`config.mk`:
```
export PLATFORM = ihp-sg13g2
export DESIGN_NAME = audio_sdm_flat
export DESIGN_NICKNAME = d
export VERILOG_FILES = /design/src/rtl/sdr_audio_pkg.sv /design/src/rtl/audio_sdm_if.sv /design/src/rtl/sfifo.sv /design/src/rtl/audio_sdm.sv /design/src/flat_wrapper.sv
export SDC_FILE = /design/constraint.sdc
export NUM_CORES = 1
export LEC_CHECK = 0
export ABC_AREA = 0
export BUFFER_PORTS_ARGS = -buffer_cell sg13g2_buf_1
export CAP_MARGIN = 20
export CELL_PAD_IN_SITES_DETAIL_PLACEMENT = 1
export CELL_PAD_IN_SITES_GLOBAL_PLACEMENT = 2
export CORE_MARGIN = 20
export CORE_UTILIZATION = 40
export CTS_BUF_LIST = sg13g2_buf_4 sg13g2_buf_8 sg13g2_buf_16
export CTS_CLUSTER_DIAMETER = 120
export CTS_CLUSTER_SIZE = 7
export DETAILED_ROUTE_END_ITERATION = 8
export PLACE_DENSITY = 0.81
export SYNTH_ARGS = -nofsm -noshare
export SYNTH_HDL_FRONTEND = slang
export SYNTH_SLANG_ARGS = --single-unit
```
`constraint.sdc`:
```
create_clock -name i_clk -period 2.9 [get_ports i_clk]
set_input_delay 0.145 -clock i_clk [delete_from_list [all_inputs] [get_ports i_clk]]
set_output_delay 0.145 -clock i_clk [all_outputs]
set_load 0.01 [all_outputs]
```
`src/rtl/sdr_audio_pkg.sv`:
```
// Shared types and default widths for the audio sigma-delta output path.
package sdr_audio_pkg;

  localparam int DEF_IW              = 16;
  localparam int DEF_LGFIFO          = 3;
  localparam int DEF_CLKS_PER_SAMPLE = 750;
  localparam int DEF_GAIN_BITS       = 8;

  typedef enum logic [1:0] {
    MUTED     = 2'd0,
    RAMP_UP   = 2'd1,
    RUN       = 2'd2,
    RAMP_DOWN = 2'd3
  } audio_state_t;

endpackage

```
`src/rtl/audio_sdm_if.sv`:
```
// Baseband sample stream from the FM demodulator into the audio modulator (no backpressure).
interface audio_sdm_if
  import sdr_audio_pkg::*;
#(
  parameter int IW = DEF_IW
) ();

  logic          i_ce;
  logic [IW-1:0] i_sample;

  modport master (output i_ce, output i_sample);
  modport slave  (input  i_ce, input  i_sample);

endinterface

```
`src/rtl/sfifo.sv`:
```
// Synchronous FIFO, first-word fall-through; a read on a full FIFO frees room for a same-cycle write.
module sfifo #(
  parameter int BW     = 16,
  parameter int LGFLEN = 3
) (
  input  logic          i_clk,
  input  logic          i_reset_n,
  input  logic          i_wr,
  input  logic [BW-1:0] i_data,
  input  logic          i_rd,
  output logic [BW-1:0] o_data,
  output logic          o_full,
  output logic          o_empty
);

  logic [BW-1:0]   mem [2**LGFLEN];
  logic [LGFLEN:0] wr_ptr;
  logic [LGFLEN:0] rd_ptr;
  logic            rd_en;
  logic            wr_en;

  assign rd_en = i_rd && !o_empty;
  assign wr_en = i_wr && (!o_full || rd_en);

  assign o_empty = (wr_ptr == rd_ptr);
  assign o_full  = (wr_ptr[LGFLEN] != rd_ptr[LGFLEN]) &&
                   (wr_ptr[LGFLEN-1:0] == rd_ptr[LGFLEN-1:0]);
  assign o_data  = mem[rd_ptr[LGFLEN-1:0]];

  always_ff @(posedge i_clk or negedge i_reset_n) begin
    if (!i_reset_n) begin
      wr_ptr <= '0;
      rd_ptr <= '0;
    end else begin
      if (wr_en) wr_ptr <= wr_ptr + 1'b1;
      if (rd_en) rd_ptr <= rd_ptr + 1'b1;
    end
  end

  always_ff @(posedge i_clk) begin
    if (wr_en) mem[wr_ptr[LGFLEN-1:0]] <= i_data;
  end

endmodule

```
`src/rtl/audio_sdm.sv`:
```
// First-order sigma-delta audio DAC with sample FIFO and soft-mute gain ramp.
// Define AUDIO_SDM_DITHER_EN to add LFSR dither as the accumulator carry-in.
//
// state     | meaning
// ----------|-------------------------------------------------
// MUTED     | gain 0, scaled sample forced 0, 50% bitstream
// RAMP_UP   | gain +1 per sample tick towards unity
// RUN       | unity gain, samples pass through
// RAMP_DOWN | gain -1 per sample tick towards 0
module audio_sdm
  import sdr_audio_pkg::*;
#(
  parameter int IW              = DEF_IW,
  parameter int LGFIFO          = DEF_LGFIFO,
  parameter int CLKS_PER_SAMPLE = DEF_CLKS_PER_SAMPLE,
  parameter int GAIN_BITS       = DEF_GAIN_BITS
) (
  input  logic        i_clk,
  input  logic        i_reset_n,
  input  logic        i_en,
  audio_sdm_if.slave  s_in,
  input  logic        i_clr_err,
  output logic        o_pwm,
  output logic        o_overflow,
  output logic        o_underflow,
  output logic        o_muted
);

  localparam int CW = (CLKS_PER_SAMPLE > 1) ? $clog2(CLKS_PER_SAMPLE) : 1;
  localparam logic [CW-1:0]        TICK_LAST = CW'(CLKS_PER_SAMPLE - 1);
  localparam logic [GAIN_BITS:0]   GAIN_MAX  = {1'b1, {GAIN_BITS{1'b0}}};

  logic [CW-1:0]                 tick_cnt;
  logic                          tick;
  logic                          tick_d;
  logic                          fifo_full;
  logic                          fifo_empty;
  logic [IW-1:0]                 fifo_dout;
  logic                          ovf_evt;
  logic                          unf_evt;
  logic signed [IW-1:0]          hold;
  logic [GAIN_BITS:0]            gain;
  logic [GAIN_BITS:0]            gain_nxt;
  audio_state_t                  state;
  audio_state_t                  state_nxt;
  logic signed [IW+GAIN_BITS-1:0] prod;
  logic [IW-1:0]                 scaled;
  logic [IW-1:0]                 acc;
  logic [IW:0]                   sum;
  logic                          cin;

  assign tick = (tick_cnt == TICK_LAST);

  sfifo #(
    .BW     (IW),
    .LGFLEN (LGFIFO)
  ) u_fifo (
    .i_clk     (i_clk),
    .i_reset_n (i_reset_n),
    .i_wr      (s_in.i_ce),
    .i_data    (s_in.i_sample),
    .i_rd      (tick),
    .o_data    (fifo_dout),
    .o_full    (fifo_full),
    .o_empty   (fifo_empty)
  );

  // A full FIFO still accepts the write when the tick pops in the same cycle.
  assign ovf_evt = s_in.i_ce && fifo_full && !tick;
  assign unf_evt = tick && fifo_empty && (state != MUTED);

  always_ff @(posedge i_clk or negedge i_reset_n) begin
    if (!i_reset_n) begin
      state <= MUTED;
      gain  <= '0;
    end else begin
      state <= state_nxt;
      gain  <= gain_nxt;
    end
  end

  always_comb begin
    state_nxt = state;
    gain_nxt  = gain;
    case (state)
      MUTED: begin
        if (i_en) state_nxt = RAMP_UP;
      end
      RAMP_UP: begin
        if (tick && (gain != GAIN_MAX)) gain_nxt = gain + 1'b1;
        if (!i_en)                 state_nxt = RAMP_DOWN;
        else if (gain == GAIN_MAX) state_nxt = RUN;
      end
      RUN: begin
        if (!i_en) state_nxt = RAMP_DOWN;
      end
      RAMP_DOWN: begin
        if (tick && (gain != '0)) gain_nxt = gain - 1'b1;
        if (i_en)              state_nxt = RAMP_UP;
        else if (gain == '0)   state_nxt = MUTED;
      end
      default: state_nxt = MUTED;
    endcase
  end

  // Product cannot exceed IW+GAIN_BITS signed bits because gain <= 2^GAIN_BITS.
  assign prod = hold * $signed({1'b0, gain});

  always_ff @(posedge i_clk or negedge i_reset_n) begin
    if (!i_reset_n) begin
      tick_cnt <= '0;
      tick_d   <= 1'b0;
      hold     <= '0;
      scaled   <= '0;
    end else begin
      tick_cnt <= tick ? '0 : tick_cnt + 1'b1;
      tick_d   <= tick;
      if (tick && !fifo_empty) hold <= fifo_dout;
      if (state == MUTED)      scaled <= '0;
      else if (tick_d)         scaled <= IW'(prod >>> GAIN_BITS);
    end
  end

`ifdef AUDIO_SDM_DITHER_EN
  logic [15:0] lfsr;

  always_ff @(posedge i_clk or negedge i_reset_n) begin
    if (!i_reset_n) lfsr <= 16'h0001;
    else            lfsr <= {lfsr[0] ^ lfsr[2] ^ lfsr[3] ^ lfsr[5], lfsr[15:1]};
  end

  assign cin = lfsr[0];
`else
  assign cin = 1'b0;
`endif

  // Offset-binary input: signed zero sits at mid-scale, giving 50% density.
  assign sum = {1'b0, acc} + {1'b0, ~scaled[IW-1], scaled[IW-2:0]} + {{IW{1'b0}}, cin};

  always_ff @(posedge i_clk or negedge i_reset_n) begin
    if (!i_reset_n) begin
      acc         <= '0;
      o_pwm       <= 1'b0;
      o_overflow  <= 1'b0;
      o_underflow <= 1'b0;
    end else begin
      acc   <= sum[IW-1:0];
      o_pwm <= sum[IW];
      if (ovf_evt)        o_overflow <= 1'b1;
      else if (i_clr_err) o_overflow <= 1'b0;
      if (unf_evt)        o_underflow <= 1'b1;
      else if (i_clr_err) o_underflow <= 1'b0;
    end
  end

  assign o_muted = (state == MUTED);

endmodule

```
`src/flat_wrapper.sv`:
```
// flat-port wrapper written by rule: the top's interface ports become plain ports
module audio_sdm_flat import sdr_audio_pkg::*;
#(
  parameter int IW              = DEF_IW,
  parameter int LGFIFO          = DEF_LGFIFO,
  parameter int CLKS_PER_SAMPLE = DEF_CLKS_PER_SAMPLE,
  parameter int GAIN_BITS       = DEF_GAIN_BITS
)
  (i_clk, i_reset_n, i_en, i_clr_err, o_pwm, o_overflow, o_underflow, o_muted, s_in_i_ce, s_in_i_sample);
  audio_sdm_if #(.IW(IW)) s_in_i ();
  input  logic i_clk;
  input  logic i_reset_n;
  input  logic i_en;
  input  logic i_clr_err;
  output logic o_pwm;
  output logic o_overflow;
  output logic o_underflow;
  output logic o_muted;
  input wire logic [$bits(s_in_i.i_ce)-1:0] s_in_i_ce;
  input wire logic [$bits(s_in_i.i_sample)-1:0] s_in_i_sample;
  assign s_in_i.i_ce = s_in_i_ce;
  assign s_in_i.i_sample = s_in_i_sample;
  audio_sdm #(.IW(IW), .LGFIFO(LGFIFO), .CLKS_PER_SAMPLE(CLKS_PER_SAMPLE), .GAIN_BITS(GAIN_BITS)) u_core (.i_clk(i_clk), .i_reset_n(i_reset_n), .i_en(i_en), .s_in(s_in_i), .i_clr_err(i_clr_err), .o_pwm(o_pwm), .o_overflow(o_overflow), .o_underflow(o_underflow), .o_muted(o_muted));
endmodule
```
[Word-level counts from Yosys, hierarchy flattened]
Memory sizes are Yosys's and may differ from the RTL's. A register that Yosys moved wholly into a read port is not among the register bits.
Index checks and enable logic that the tools add are counted.
Word-level totals
  bits in registers: 65
  memory bits (writable): 128
  logic and storage cells: 77
  memories kept: 1
Memory list
  u_core.u_fifo.mem: depth 8, width 16, read ports 1, clocked after Yosys merged registers in 1, wr ports 1, RTL line sfifo.sv:16  | logic [BW-1:0] mem [2**LGFLEN];
Cells by class
  add/sub/neg operators: 6
  multipliers: 1
  equal/unequal tests: 15
  mux-type cells: 18
  bitwise operators: 1
  reduce and logical (&&, ||, !) cells: 24
Operators with widths (number)
  $mux W16: 2
  $mul A16 B10 Y24: 1
  $mux W9: 2
  $pmux W9 S2: 1
  $add A16 B16 Y17: 1
  $mux W2: 6
  $add A10 B1 Y10 const B: 1
  $eq A10 B10 Y1 const B: 1
  $mux W10: 1
  $reduce_bool A2 Y1: 5
  $add A9 B1 Y9 const B: 1
  $eq A9 B9 Y1 const B: 1
  $logic_and A1 B1 Y1: 9
  $logic_not A9 Y1: 1
  $ne A9 B9 Y1 const B: 1
  $reduce_bool A9 Y1: 1
  $sub A9 B1 Y9 const B: 1
  $add A4 B1 Y4 const B: 2
  $pmux W2 S4: 1
  $ne A3 B2 Y1 const B: 2
  $mux W1: 5
  $eq A2 B2 Y1 const B: 2
  $eq A4 B4 Y1: 1
  $logic_not A1 Y1: 4
  other kinds (10): 12

[Longest topological paths before layout]
Gate-level depths: netlist of the first run.
  depth in word-level cells: 7
  mapped depth: 27
  depth with buffers taken out: 20

[Modules after synthesis]
Synthesis of the first run repeated with hierarchy kept, for this count alone.
Unflattened totals
  cell total of the unflattened synthesis: 1991
  area, all modules: 30931.7 um2
By module, submodules not included
  audio_sdm: times used 1, cells each 1573, area each 19303.3 um2, seq. area each 3576.2 um2
  sfifo: times used 1, cells each 418, area each 11628.5 um2, seq. area each 6662.5 um2

[Worst setup path after synthesis of the first run]
OpenSTA, ideal clock, no wires.
  path type: register to register
  start point: reg u_core.gain[5]
  end point: reg u_core.scaled[15]
  data arrival time: 3.006 ns
  data required time: 2.779 ns
  slack: -0.227 ns
  stages on the path, launching flop included: 26
  cells stage by stage: dfrbpq_1 buf_16 buf_8 nand2_2 xor2_1 xnor2_1 xnor2_1 xnor2_1 xnor2_1 buf_4 mux2_1 nor4_1 xor2_1 a221oi_1 buf_4 a21o_1 a221oi_1 a21oi_1 o21ai_1 nand3_1 buf_8 o21ai_1 a221oi_1 o21ai_1 nand3b_1 a21oi_2
On the way
  longest elaborated chain between the ends: 3
Ends and longest elaborated chain
  start: declaration: RTL line audio_sdm.sv:42  | logic [GAIN_BITS:0] gain;
  start signal: assignment: RTL line audio_sdm.sv:78  | gain <= gain_nxt;
  $mul A16 B10 Y24: RTL line audio_sdm.sv:107  | assign prod = hold * $signed({1'b0, gain});
  $mux W16: RTL line audio_sdm.sv:120  | else if (tick_d) scaled <= IW'(prod >>> GAIN_BITS);
  $mux W16: RTL line audio_sdm.sv:119  | if (state == MUTED) scaled <= '0;
  end signal: assignment: RTL line audio_sdm.sv:120
  end: declaration: RTL line audio_sdm.sv:47  | logic [IW-1:0] scaled;
No other way between the ends. The select of a mux whose other input is x is not followed.
A chain may end at the register's enable or synchronous reset.

[Worst setup path after layout of the first run]
Ends and elaborated chain as after synthesis.

==> impl_metrics.ini, run 1 <==
[synthesis]
synthMostInstantiatedCell = sg13g2_nand2_1
synth.cells.most_frequent = 242 x sg13g2_nand2_1, 223 x sg13g2_xnor2_1, 209 x sg13g2_dfrbpq_1
synth-main-ff-cell = sg13g2_dfrbpq_1
syn_area_sq_mm = 0.0310
synthesis.instances = 2005
yosys.area.top_type_share = 0.330
syn-mean-instance-area_sq_um = 15.5
synth_area_leader = sg13g2_dfrbpq_1
synth_seq_area_share = 0.330
synth-seq-cells = 209
yosys.cell_types.count = 40
netlist_top_cells_area = sg13g2_dfrbpq_1 33%, sg13g2_xnor2_1 10%, sg13g2_mux2_1 9.4%, sg13g2_nand2_1 5.7%, sg13g2_o21ai_1 4.7%
ys_warnings = 1

[floorplan]
floorplan_row_count = 72
floorplan.initialDensity = 0.410
io_pins = 25
fp.dieArea_sq_mm = 0.101
design.core.area_sq_mm = 0.0756
num_tap_cells = 0
floorplan.die.width_um = 318
floorplan.die.height_um = 318

[sta]
setup_viol_count_final = 13
report.final.hold_viol_count = 0
finalCritPeriodShare = 1.18
slew_violations = 0
fmax_mhz = 293
worst_slew_margin_rel = 0.795
min_period_ns = 3.41
drv_fanout = 0
grt_setup_unrepaired = yes
finalSetupTns_ns = -3.51
worst_slew_pin_slew_ns = 0.514
postLayoutSetupSlackWorst_ns = -0.513
clock_skew_ns = 0.0111

[detailed_routing]
antenna_left = 0
first_iter_violations = 670
via_count = 15500
postRouteWirelength_um = 66700
drt-vias-per-instance = 5.83
dr.pass1.iters = 5
wl_per_cell_um = 25.2
drt_drc_violations_left = 0

[layout]
nNetsFinal = 2666
share_of_post_route_cells_with_drive_strength_above_1 = 0.0834
design_area_sq_mm = 0.0372
fillers = 5345
syn_to_final_growth_pct = 19.8
inserted_diodes = 0

[clock_network]
clk_root_buffer_cell = sg13g2_buf_16
maximum_clock_insertion_buffer_count = 3
tritoncts = built
cts_sinks = 209
h_tree_levels = 3
clock_latency_ns = 0.26
cts_made_buffers = 40
cts_hold_buf = 0
path_clk_slew_ns = 0.02

[placed_design]
gp_congestion = 0.475
placed_area_sq_mm = 0.0344
dp_worst_setup_slack_ns = -0.577
place.port_buffers = 24
hpwl_um = 52900

[grt]
grt_max_degree = 9
vias_in_the_first_global_route = 16100
remaining_global_route_overflow = 0
antenna_violations_before_repair = 0
grt.total_usage = 0.0849
grt_first_pass_wirelength_um = 107000

[min_path]
hold_path_class = input port to flop
worstHoldStart = i_clr_err
min_delay_path_depth = 2
holdPathEnd = u_core.o_overflow$_DFFE_PN0P_

[setup_path]
crit_required_ns = 3.03
critical_path.max_fanout = 8
worstReg2RegEnd = u_core.scaled[15]$_DFFE_PN0P_
setup.reg_to_reg.worst_slack_ns = -0.51
critPathLaunchType = flop
max_stage_delay_ns = 0.20
critical-path-slowest-cell = sg13g2_dfrbpq_2
path_class = flop to flop
timing.critical_path.to_type = flop
r2r_start = u_core.gain[5]$_DFFE_PN0P_
r2r_cells = 27
worst_ep_arrival_time_ns = 3.55

[pwr]
power_leakage_nw = 2360
irDropWorstVdd_mv = 6.28
p_total_mw = 9.92
power_density_mw_per_mm2 = 267

[job]
max-cap-violations = 0

[status]
status = complete, but fails checks
violations = negative setup slack
-- through the flow --
step / cells / util / hold WS, ns
after floorplan: 2132 / - / 0.226
after global placement: 2535 / 0.455 / 0.276
after detailed placement: 2537 / 0.455 / 0.287
after CTS: 2630 / 0.487 / 0.0652
after global routing: 2651 / 0.491 / 0.0653
final: 2651 / 0.491 / 0.0977
-- layout make-up --
type,count,area (sq um),area share
Clock buffer,41,1860,0.0500
Timing Repair Buffer,682,5910,0.159
Inverter,47,261,0.00703
Sequential cell,209,10300,0.276
Tie cell,128,929,0.0250
Clock inverter,7,47.2,0.00127
Multi-Input combinational cell,1537,17900,0.482
-- report_power, final --
part | internal (mW) | switching [mW] | total, mW
logic | 0.849 | 0.520 | 1.37
clock network | 2.07 | 0.952 | 3.02
registers | 5.18 | 0.353 | 5.53
total | 8.09 | 1.83 | 9.92
-- per-layer routing --
layer / part of all wire / routed length [um] / up-vias / GRT usage
Metal1: - / - / 8171 / -
Metal4: 0.022 / 1470 / 2 / 0.00108
Metal5: 0.000060 / 4 / - / 0
Metal3: 0.38 / 25300 / 232 / 0.118
Metal2: 0.60 / 40000 / 7052 / 0.232
-- cell families after synthesis --
kind of cell / count (synthesis) / share of synthesized area
and+or+nand+nor: 687 / 0.188
muxes: 192 / 0.133
other: 1 / 0.000234
xor gates and xnor gates: 287 / 0.134
DFF: 209 / 0.330
buffers and inverters: 258 / 0.0967
AOI/OAI and AO/OA: 371 / 0.118
-- how the worst max path moves through the flow --
stage,from,end,slack (ns),depth (start not counted)
floorplan,u_core.gain[3]$_DFFE_PN0P_,u_core.scaled[15]$_DFFE_PN0P_,-0.13,25
global placement,u_core.hold[3]$_DFFE_PN0P_,u_core.scaled[14]$_DFFE_PN0P_,-0.47,25
detailed placement,u_core.hold[3]$_DFFE_PN0P_,u_core.scaled[14]$_DFFE_PN0P_,-0.58,28
CTS,u_core.hold[3]$_DFFE_PN0P_,u_core.scaled[15]$_DFFE_PN0P_,-0.39,25
global route,u_core.hold[2]$_DFFE_PN0P_,u_core.scaled[15]$_DFFE_PN0P_,-0.77,25
finish,u_core.gain[5]$_DFFE_PN0P_,u_core.scaled[15]$_DFFE_PN0P_,-0.51,27
-- worst max-delay path: cells and delay by family (launching register included) --
family | cells | cell delay [ns]
compound gates | 10 | 1.11
buf+inv | 7 | 0.76
xor+xnor | 4 | 0.56
simple gates | 4 | 0.41
mux | 2 | 0.27
flops | 1 | 0.20
-- flip-flops by register name (all words and copies together), names as in the netlist --
signal	flops
u_core.o_overflow	1
u_core.u_fifo.mem	128
u_core.o_pwm	1
u_core.hold	16
u_core.gain	9
u_core.tick_cnt	10
u_core.tick_d	1
u_core.u_fifo.rd_ptr	4
u_core.o_underflow	1
u_core.state	2
u_core.acc	16
u_core.scaled	16
u_core.u_fifo.wr_ptr	4
-- placed cells by master, fill, tap and decap left out, types with 48 or more instances in the layout --
cell	netlist	final
sg13g2_nor2_1	136	135
sg13g2_xnor2_1	223	223
sg13g2_buf_2	25	62
sg13g2_mux2_1	160	160
sg13g2_a21oi_1	113	105
sg13g2_xor2_1	64	64
sg13g2_tiehi	1	128
sg13g2_nand4_1	48	48
sg13g2_inv_1	44	48
sg13g2_a22oi_1	48	48
sg13g2_o21ai_1	161	161
sg13g2_buf_1	113	569
sg13g2_dfrbpq_1	209	196
sg13g2_nand2_1	242	239
-- what timing repair did --
item,4_1_cts,5_1_grt
pin swaps,69,66
setup buffers,46,35
endpoints found under the setup margin,13,18
gates resized for setup,37,34
gates cloned,0,0
Power figures use the tool's default switching activity.
==> inputs of run 2 (changes only) <==
Clock period 2.9 ns to 2.8 ns, I/O delays scaled along.
==> run 2 against run 1 <==
The flow still finishes with violations (negative setup slack). Clock skew decreased by 0.0040 ns. First-iteration DRC count increased by 11%. Setup slack got worse by 0.10 ns. Maximum frequency about the same. Largest cell class unchanged.
==> impl_metrics.ini, run 2 (same netlist as run 1, synthesis figures left out) <==
[floorplan]
num_tap_cells = 0
floorplan_row_count = 72
fp.dieArea_sq_mm = 0.101
io_pins = 25
floorplan.initialDensity = 0.410
design.core.area_sq_mm = 0.0756
floorplan.die.width_um = 318
floorplan.die.height_um = 318

[setup_path]
worst_ep_arrival_time_ns = 3.55
critical_path.max_fanout = 5
r2r_start = u_core.gain[5]$_DFFE_PN0P_
critical-path-slowest-cell = sg13g2_dfrbpq_2
critical_path.startpoint = u_core.gain[5]$_DFFE_PN0P_
path_class = flop to flop
timing.critical_path.to_type = flop
cpMostUsedCell = sg13g2_buf_1
max_stage_delay_ns = 0.23
critPathLaunchType = flop
crit_required_ns = 2.93

[pwr]
power_density_mw_per_mm2 = 277
irDropWorstVdd_mv = 6.56
power_leakage_nw = 2330

[placed_design]
gp_congestion = 0.475
hpwl_um = 53500
place.port_buffers = 24

[detailed_routing]
drt-vias-per-instance = 5.84
first_iter_violations = 742
via_count = 15700
antenna_left = 0
dr.pass1.iters = 4
postRouteWirelength_um = 68700
drt_drc_violations_left = 0
wl_per_cell_um = 25.5

[sta]
worst_slew_margin_rel = 0.821
fmax_mhz = 293
setup_viol_count_final = 14
finalSetupTns_ns = -4.63
grt_setup_unrepaired = yes
drv_fanout = 0
min_period_ns = 3.41
final.hold.worst_slack_ns = 0.112
slew_violations = 0
report.final.hold_viol_count = 0
clock_skew_ns = 0.00714
finalCritPeriodShare = 1.22
postLayoutSetupSlackWorst_ns = -0.615
worst_slew_pin_slew_ns = 0.449

[grt]
grt_max_degree = 9
grt_first_pass_wirelength_um = 107000
vias_in_the_first_global_route = 16300
remaining_global_route_overflow = 0
grt.total_usage = 0.0858
antenna_violations_before_repair = 0

[layout]
layout_common_cells = 599 x sg13g2_buf_1, 235 x sg13g2_nand2_1, 223 x sg13g2_xnor2_1
syn_to_final_growth_pct = 20.7
share_of_post_route_cells_with_drive_strength_above_1 = 0.0939
inserted_diodes = 0
nNetsFinal = 2709
most_common_cell_after_layout_fill_and_taps_aside = sg13g2_buf_1
number_of_flip_flops_under_the_largest_register_name = 128
fillers = 5383

[clock_network]
maximum_clock_insertion_buffer_count = 3
cts_sinks = 209
cts_made_buffers = 40
tritoncts = built
h_tree_levels = 3
clock_latency_ns = 0.26
clk_root_buffer_cell = sg13g2_buf_16
path_clk_slew_ns = 0.02

[status]
violations = negative setup slack
status = complete, but fails checks

[min_path]
hold_path_class = input port to flop
worstHoldStart = s_in_i_ce

[job]
max-cap-violations = 0
[run 2: cell count changes in the layout (fill, tap and decap cells not counted), sizes merged]
cell / before / now
dlygate4sd3: 0 / 1
buf: 723 / 766
inv: 54 / 53
[run 2: area by class of cell]
cell class                      count  area [sq um]  share of cell area
Multi-Input combinational cell   1537         18000               0.480
Clock buffer                       42          1910              0.0509
Sequential cell                   209         10300               0.274
Clock inverter                      6          34.5            0.000921
Tie cell                          128           929              0.0248
Inverter                           47           261             0.00698
Timing Repair Buffer              725          6060               0.162
[run 2: worst paths after layout]
check,endpoint,slack (ns),cells past startpoint
min in group asynchronous,u_core.tick_cnt[7]$_DFF_PN0_,0.41,2
worst min register to register,u_core.u_fifo.rd_ptr[3]$_DFFE_PN0P_,0.28,1
worst max register to register,u_core.scaled[15]$_DFFE_PN0P_,-0.61,30
max in group asynchronous,u_core.hold[0]$_DFFE_PN0P_,1.81,4
worst min-delay path,u_core.o_overflow$_DFFE_PN0P_,0.11,3
worst max-delay path,u_core.scaled[15]$_DFFE_PN0P_,-0.61,30
[run 2: metal layers]
metal,GRT usage,up-vias,wire (um)
Metal5,0,-,18
Metal4,0.000582,4,1730
Metal3,0.121,287,26300
Metal2,0.234,7187,40600
Metal1,-,8249,-
[run 2: power by group]
part	switching, mW	internal (mW)
registers	0.365	5.36
logic	0.544	0.880
clock network	1.02	2.19
[run 2: worst max-delay path, delay by kind of cell, from the launching register on]
| family | cells | cell delay, ns |
|---|---|---|
| AO/OA/AOI/OAI | 11 | 1.23 |
| buffers and inverters | 10 | 0.85 |
| AND/OR/NAND/NOR | 6 | 0.57 |
| XOR/XNOR | 2 | 0.26 |
| flip-flops | 1 | 0.23 |
| multiplexers | 1 | 0.13 |
[run 2: metrics by stage]
step / power (mW) / instances / setup WS (ns) / utilization / area (sq um)
3_5_place_dp: 7.17 / 2542 / -0.705 / 0.453 / 34200
3_3_place_gp: 7.06 / 2541 / -0.560 / 0.453 / 34200
4_1_cts: 10.4 / 2655 / -0.514 / 0.487 / 36900
5_1_grt: 10.7 / 2694 / -0.870 / 0.495 / 37400
2_1_floorplan: 6.76 / 2132 / -0.232 / - / 32000
6_report: 10.4 / 2694 / -0.615 / 0.495 / 37400
[run 2: timing repair]
| item | in CTS | in global routing |
|---|---|---|
| gates resized for setup | 46 | 58 |
| pin swaps | 69 | 80 |
| endpoints found under the hold margin | 1 | 0 |
| endpoints found under the setup margin | 15 | 19 |
| hold buffers | 1 | 0 |
| setup buffers | 66 | 42 |
==> inputs of run 3 (changes only) <==
Settings changed: PLACE_DENSITY 0.81 to unset, PLACE_DENSITY_LB_ADDON set to 0.25.
==> run 3 against run 2 <==
The flow still finishes with violations (negative setup slack). Hold slack worse by 0.057 ns. Clock skew is 0.0018 ns higher. Combinational power hardly changed. Sequential power hardly changed. Maximum frequency is 1.6% lower. Critical endpoint unchanged. Cell count is 3.6% higher. Sequential share of layout area is 0.82 points lower.
==> impl_metrics.ini, run 3 (same netlist as run 1, synthesis figures left out) <==
[grt]
grt_max_degree = 9
vias_in_the_first_global_route = 16600
grt.busiest_layer = Metal2
grt_first_pass_wirelength_um = 109000
grt_use_metal3 = 0.124
remaining_global_route_overflow = 0
groute.layer.metal4.usage = 0.000748
antenna_violations_before_repair = 0
globalRoutemetal2Util = 0.233
grt.total_usage = 0.0864

[placed_design]
place.port_buffers = 24
gp_congestion = 0.489
dp_worst_setup_slack_ns = -0.781
dp.cells = 2551
placed_area_sq_mm = 0.0345
hpwl_um = 53000

[sta]
grt_setup_unrepaired = yes
postLayoutSetupSlackWorst_ns = -0.669
finalSetupTns_ns = -6.97
slew_violations = 0
worst_slew_margin_rel = 0.771
setup_viol_count_final = 16
report.final.hold_viol_count = 0
clock_skew_ns = 0.00899
min_period_ns = 3.47
fmax_mhz = 288
drv_fanout = 0
worst_slew_pin_slew_ns = 0.574
finalCritPeriodShare = 1.24

[floorplan]
floorplan_row_count = 72
num_tap_cells = 0
floorplan.initialDensity = 0.410
fp.dieArea_sq_mm = 0.101
design.core.area_sq_mm = 0.0756
io_pins = 25
floorplan.die.width_um = 318
floorplan.die.height_um = 318

[pwr]
power_density_mw_per_mm2 = 266
p_total_mw = 10.3
power.share.clock = 0.305
power.sequential.fraction = 0.558
intPower_mw = 8.39
irDropWorstVdd_mv = 4.64
p_sw_mw = 1.87
power.share.combinational = 0.136
power_leakage_nw = 2260
netSwitchingFraction = 0.182

[job]
max-cap-violations = 0

[detailed_routing]
postRouteWirelength_um = 69300
first_iter_violations = 637
wl_per_cell_um = 24.8
dr.pass1.iters = 4
drt-vias-per-instance = 5.70
via_count = 15900
antenna_left = 0
drt_drc_violations_left = 0

[clock_network]
clock_latency_ns = 0.26
cts_sinks = 209
h_tree_levels = 3
maximum_clock_insertion_buffer_count = 3
path_clk_slew_ns = 0.02
clk_root_buffer_cell = sg13g2_buf_16
tritoncts = built
cts_made_buffers = 39

[setup_path]
critPathLaunchType = flop
critical-path-slowest-cell = sg13g2_dfrbpq_2
dominant_delay_contributor_by_cell_family_on_the_critical_path = compound AO/OA/AOI/OAI gates
max_stage_delay_ns = 0.22
path_buf_inv = 6
crit_required_ns = 2.93
setup.reg_to_reg.worst_slack_ns = -0.67
timing.critical_path.to_type = flop
cpMostUsedCell = sg13g2_o21ai_1
path_class = flop to flop
worst_ep_arrival_time_ns = 3.60
critical_path.max_fanout = 7

[layout]
nNetsFinal = 2804
inserted_diodes = 0
design_area_sq_mm = 0.0386
most_common_cell_after_layout_fill_and_taps_aside = sg13g2_buf_1
share_of_post_route_cells_with_drive_strength_above_1 = 0.107
syn_to_final_growth_pct = 24.5
finish.cell_count_without_fillers = 2791
layout_common_cells = 658 x sg13g2_buf_1, 229 x sg13g2_nand2_1, 223 x sg13g2_xnor2_1
number_of_flip_flops_under_the_largest_register_name = 128

[status]
status = complete, but fails checks
violations = negative setup slack

[min_path]
hold_path_class = input port to flop
[run 3: cell types whose count changed in the layout (fill, tap and decap cells not counted), sizes merged]
| cell | before | now |
|---|---|---|
| dlygate4sd3 | 1 | 0 |
| inv | 53 | 55 |
| buf | 766 | 862 |
[run 3: path summary, 6_finish.rpt]
kind                                                     startpoint                             endpoint  cells past startpoint
max in group asynchronous                                 i_reset_n  u_core.u_fifo.wr_ptr[3]$_DFFE_PN0P_                      4
min in group asynchronous                                 i_reset_n              u_core.acc[8]$_DFF_PN0_                      2
worst max register to register           u_core.gain[3]$_DFFE_PN0P_        u_core.scaled[15]$_DFFE_PN0P_                     26
worst min register to register  u_core.u_fifo.rd_ptr[3]$_DFFE_PN0P_  u_core.u_fifo.rd_ptr[3]$_DFFE_PN0P_                      1
worst min-delay path                                      i_clr_err       u_core.o_underflow$_DFFE_PN0P_                      2
worst max-delay path                     u_core.gain[3]$_DFFE_PN0P_        u_core.scaled[15]$_DFFE_PN0P_                     26
[run 3: final cells by class]
class / instances / area, sq um
clock inverters: 8 / 43.5
multi-input cells: 1537 / 18000
fillers: 5383 / 37000
inverters: 47 / 263
flip-flops and latches: 209 / 10300
tie cells: 128 / 929
clock buffers: 41 / 1860
repair buffers: 821 / 7250
[run 3: power groups by stage]
stage	combinational, mW	clock (mW)	sequential [mW]
after detailed placement	1.40	0	5.76
final	1.40	3.14	5.73
after floorplan	1.17	0	5.59
after CTS	1.42	3.17	5.74
after global routing	1.53	3.29	5.81
after global placement	1.35	0	5.71
[run 3: metrics by stage]
step | hold slack, ns | utilization
3_5_place_dp | 0.281 | 0.456
4_1_cts | 0.0152 | 0.499
6_report | 0.0549 | 0.511
2_1_floorplan | 0.221 | -
5_1_grt | 0.0416 | 0.511
3_3_place_gp | 0.274 | 0.456
[run 3: metal layers]
layer / wire [um] / vias to the layer above
Metal1: - / 8446
Metal5: 0 / -
Metal2: 41000 / 7191
Metal4: 1600 / 0
Metal3: 26800 / 264
[run 3: repair_timing]
action / CTS / global route
setup endpoints to repair: 17 / 21
gates resized for setup: 87 / 76
pin swaps: 113 / 114
hold buffers: 0 / 0
setup buffers: 136 / 88
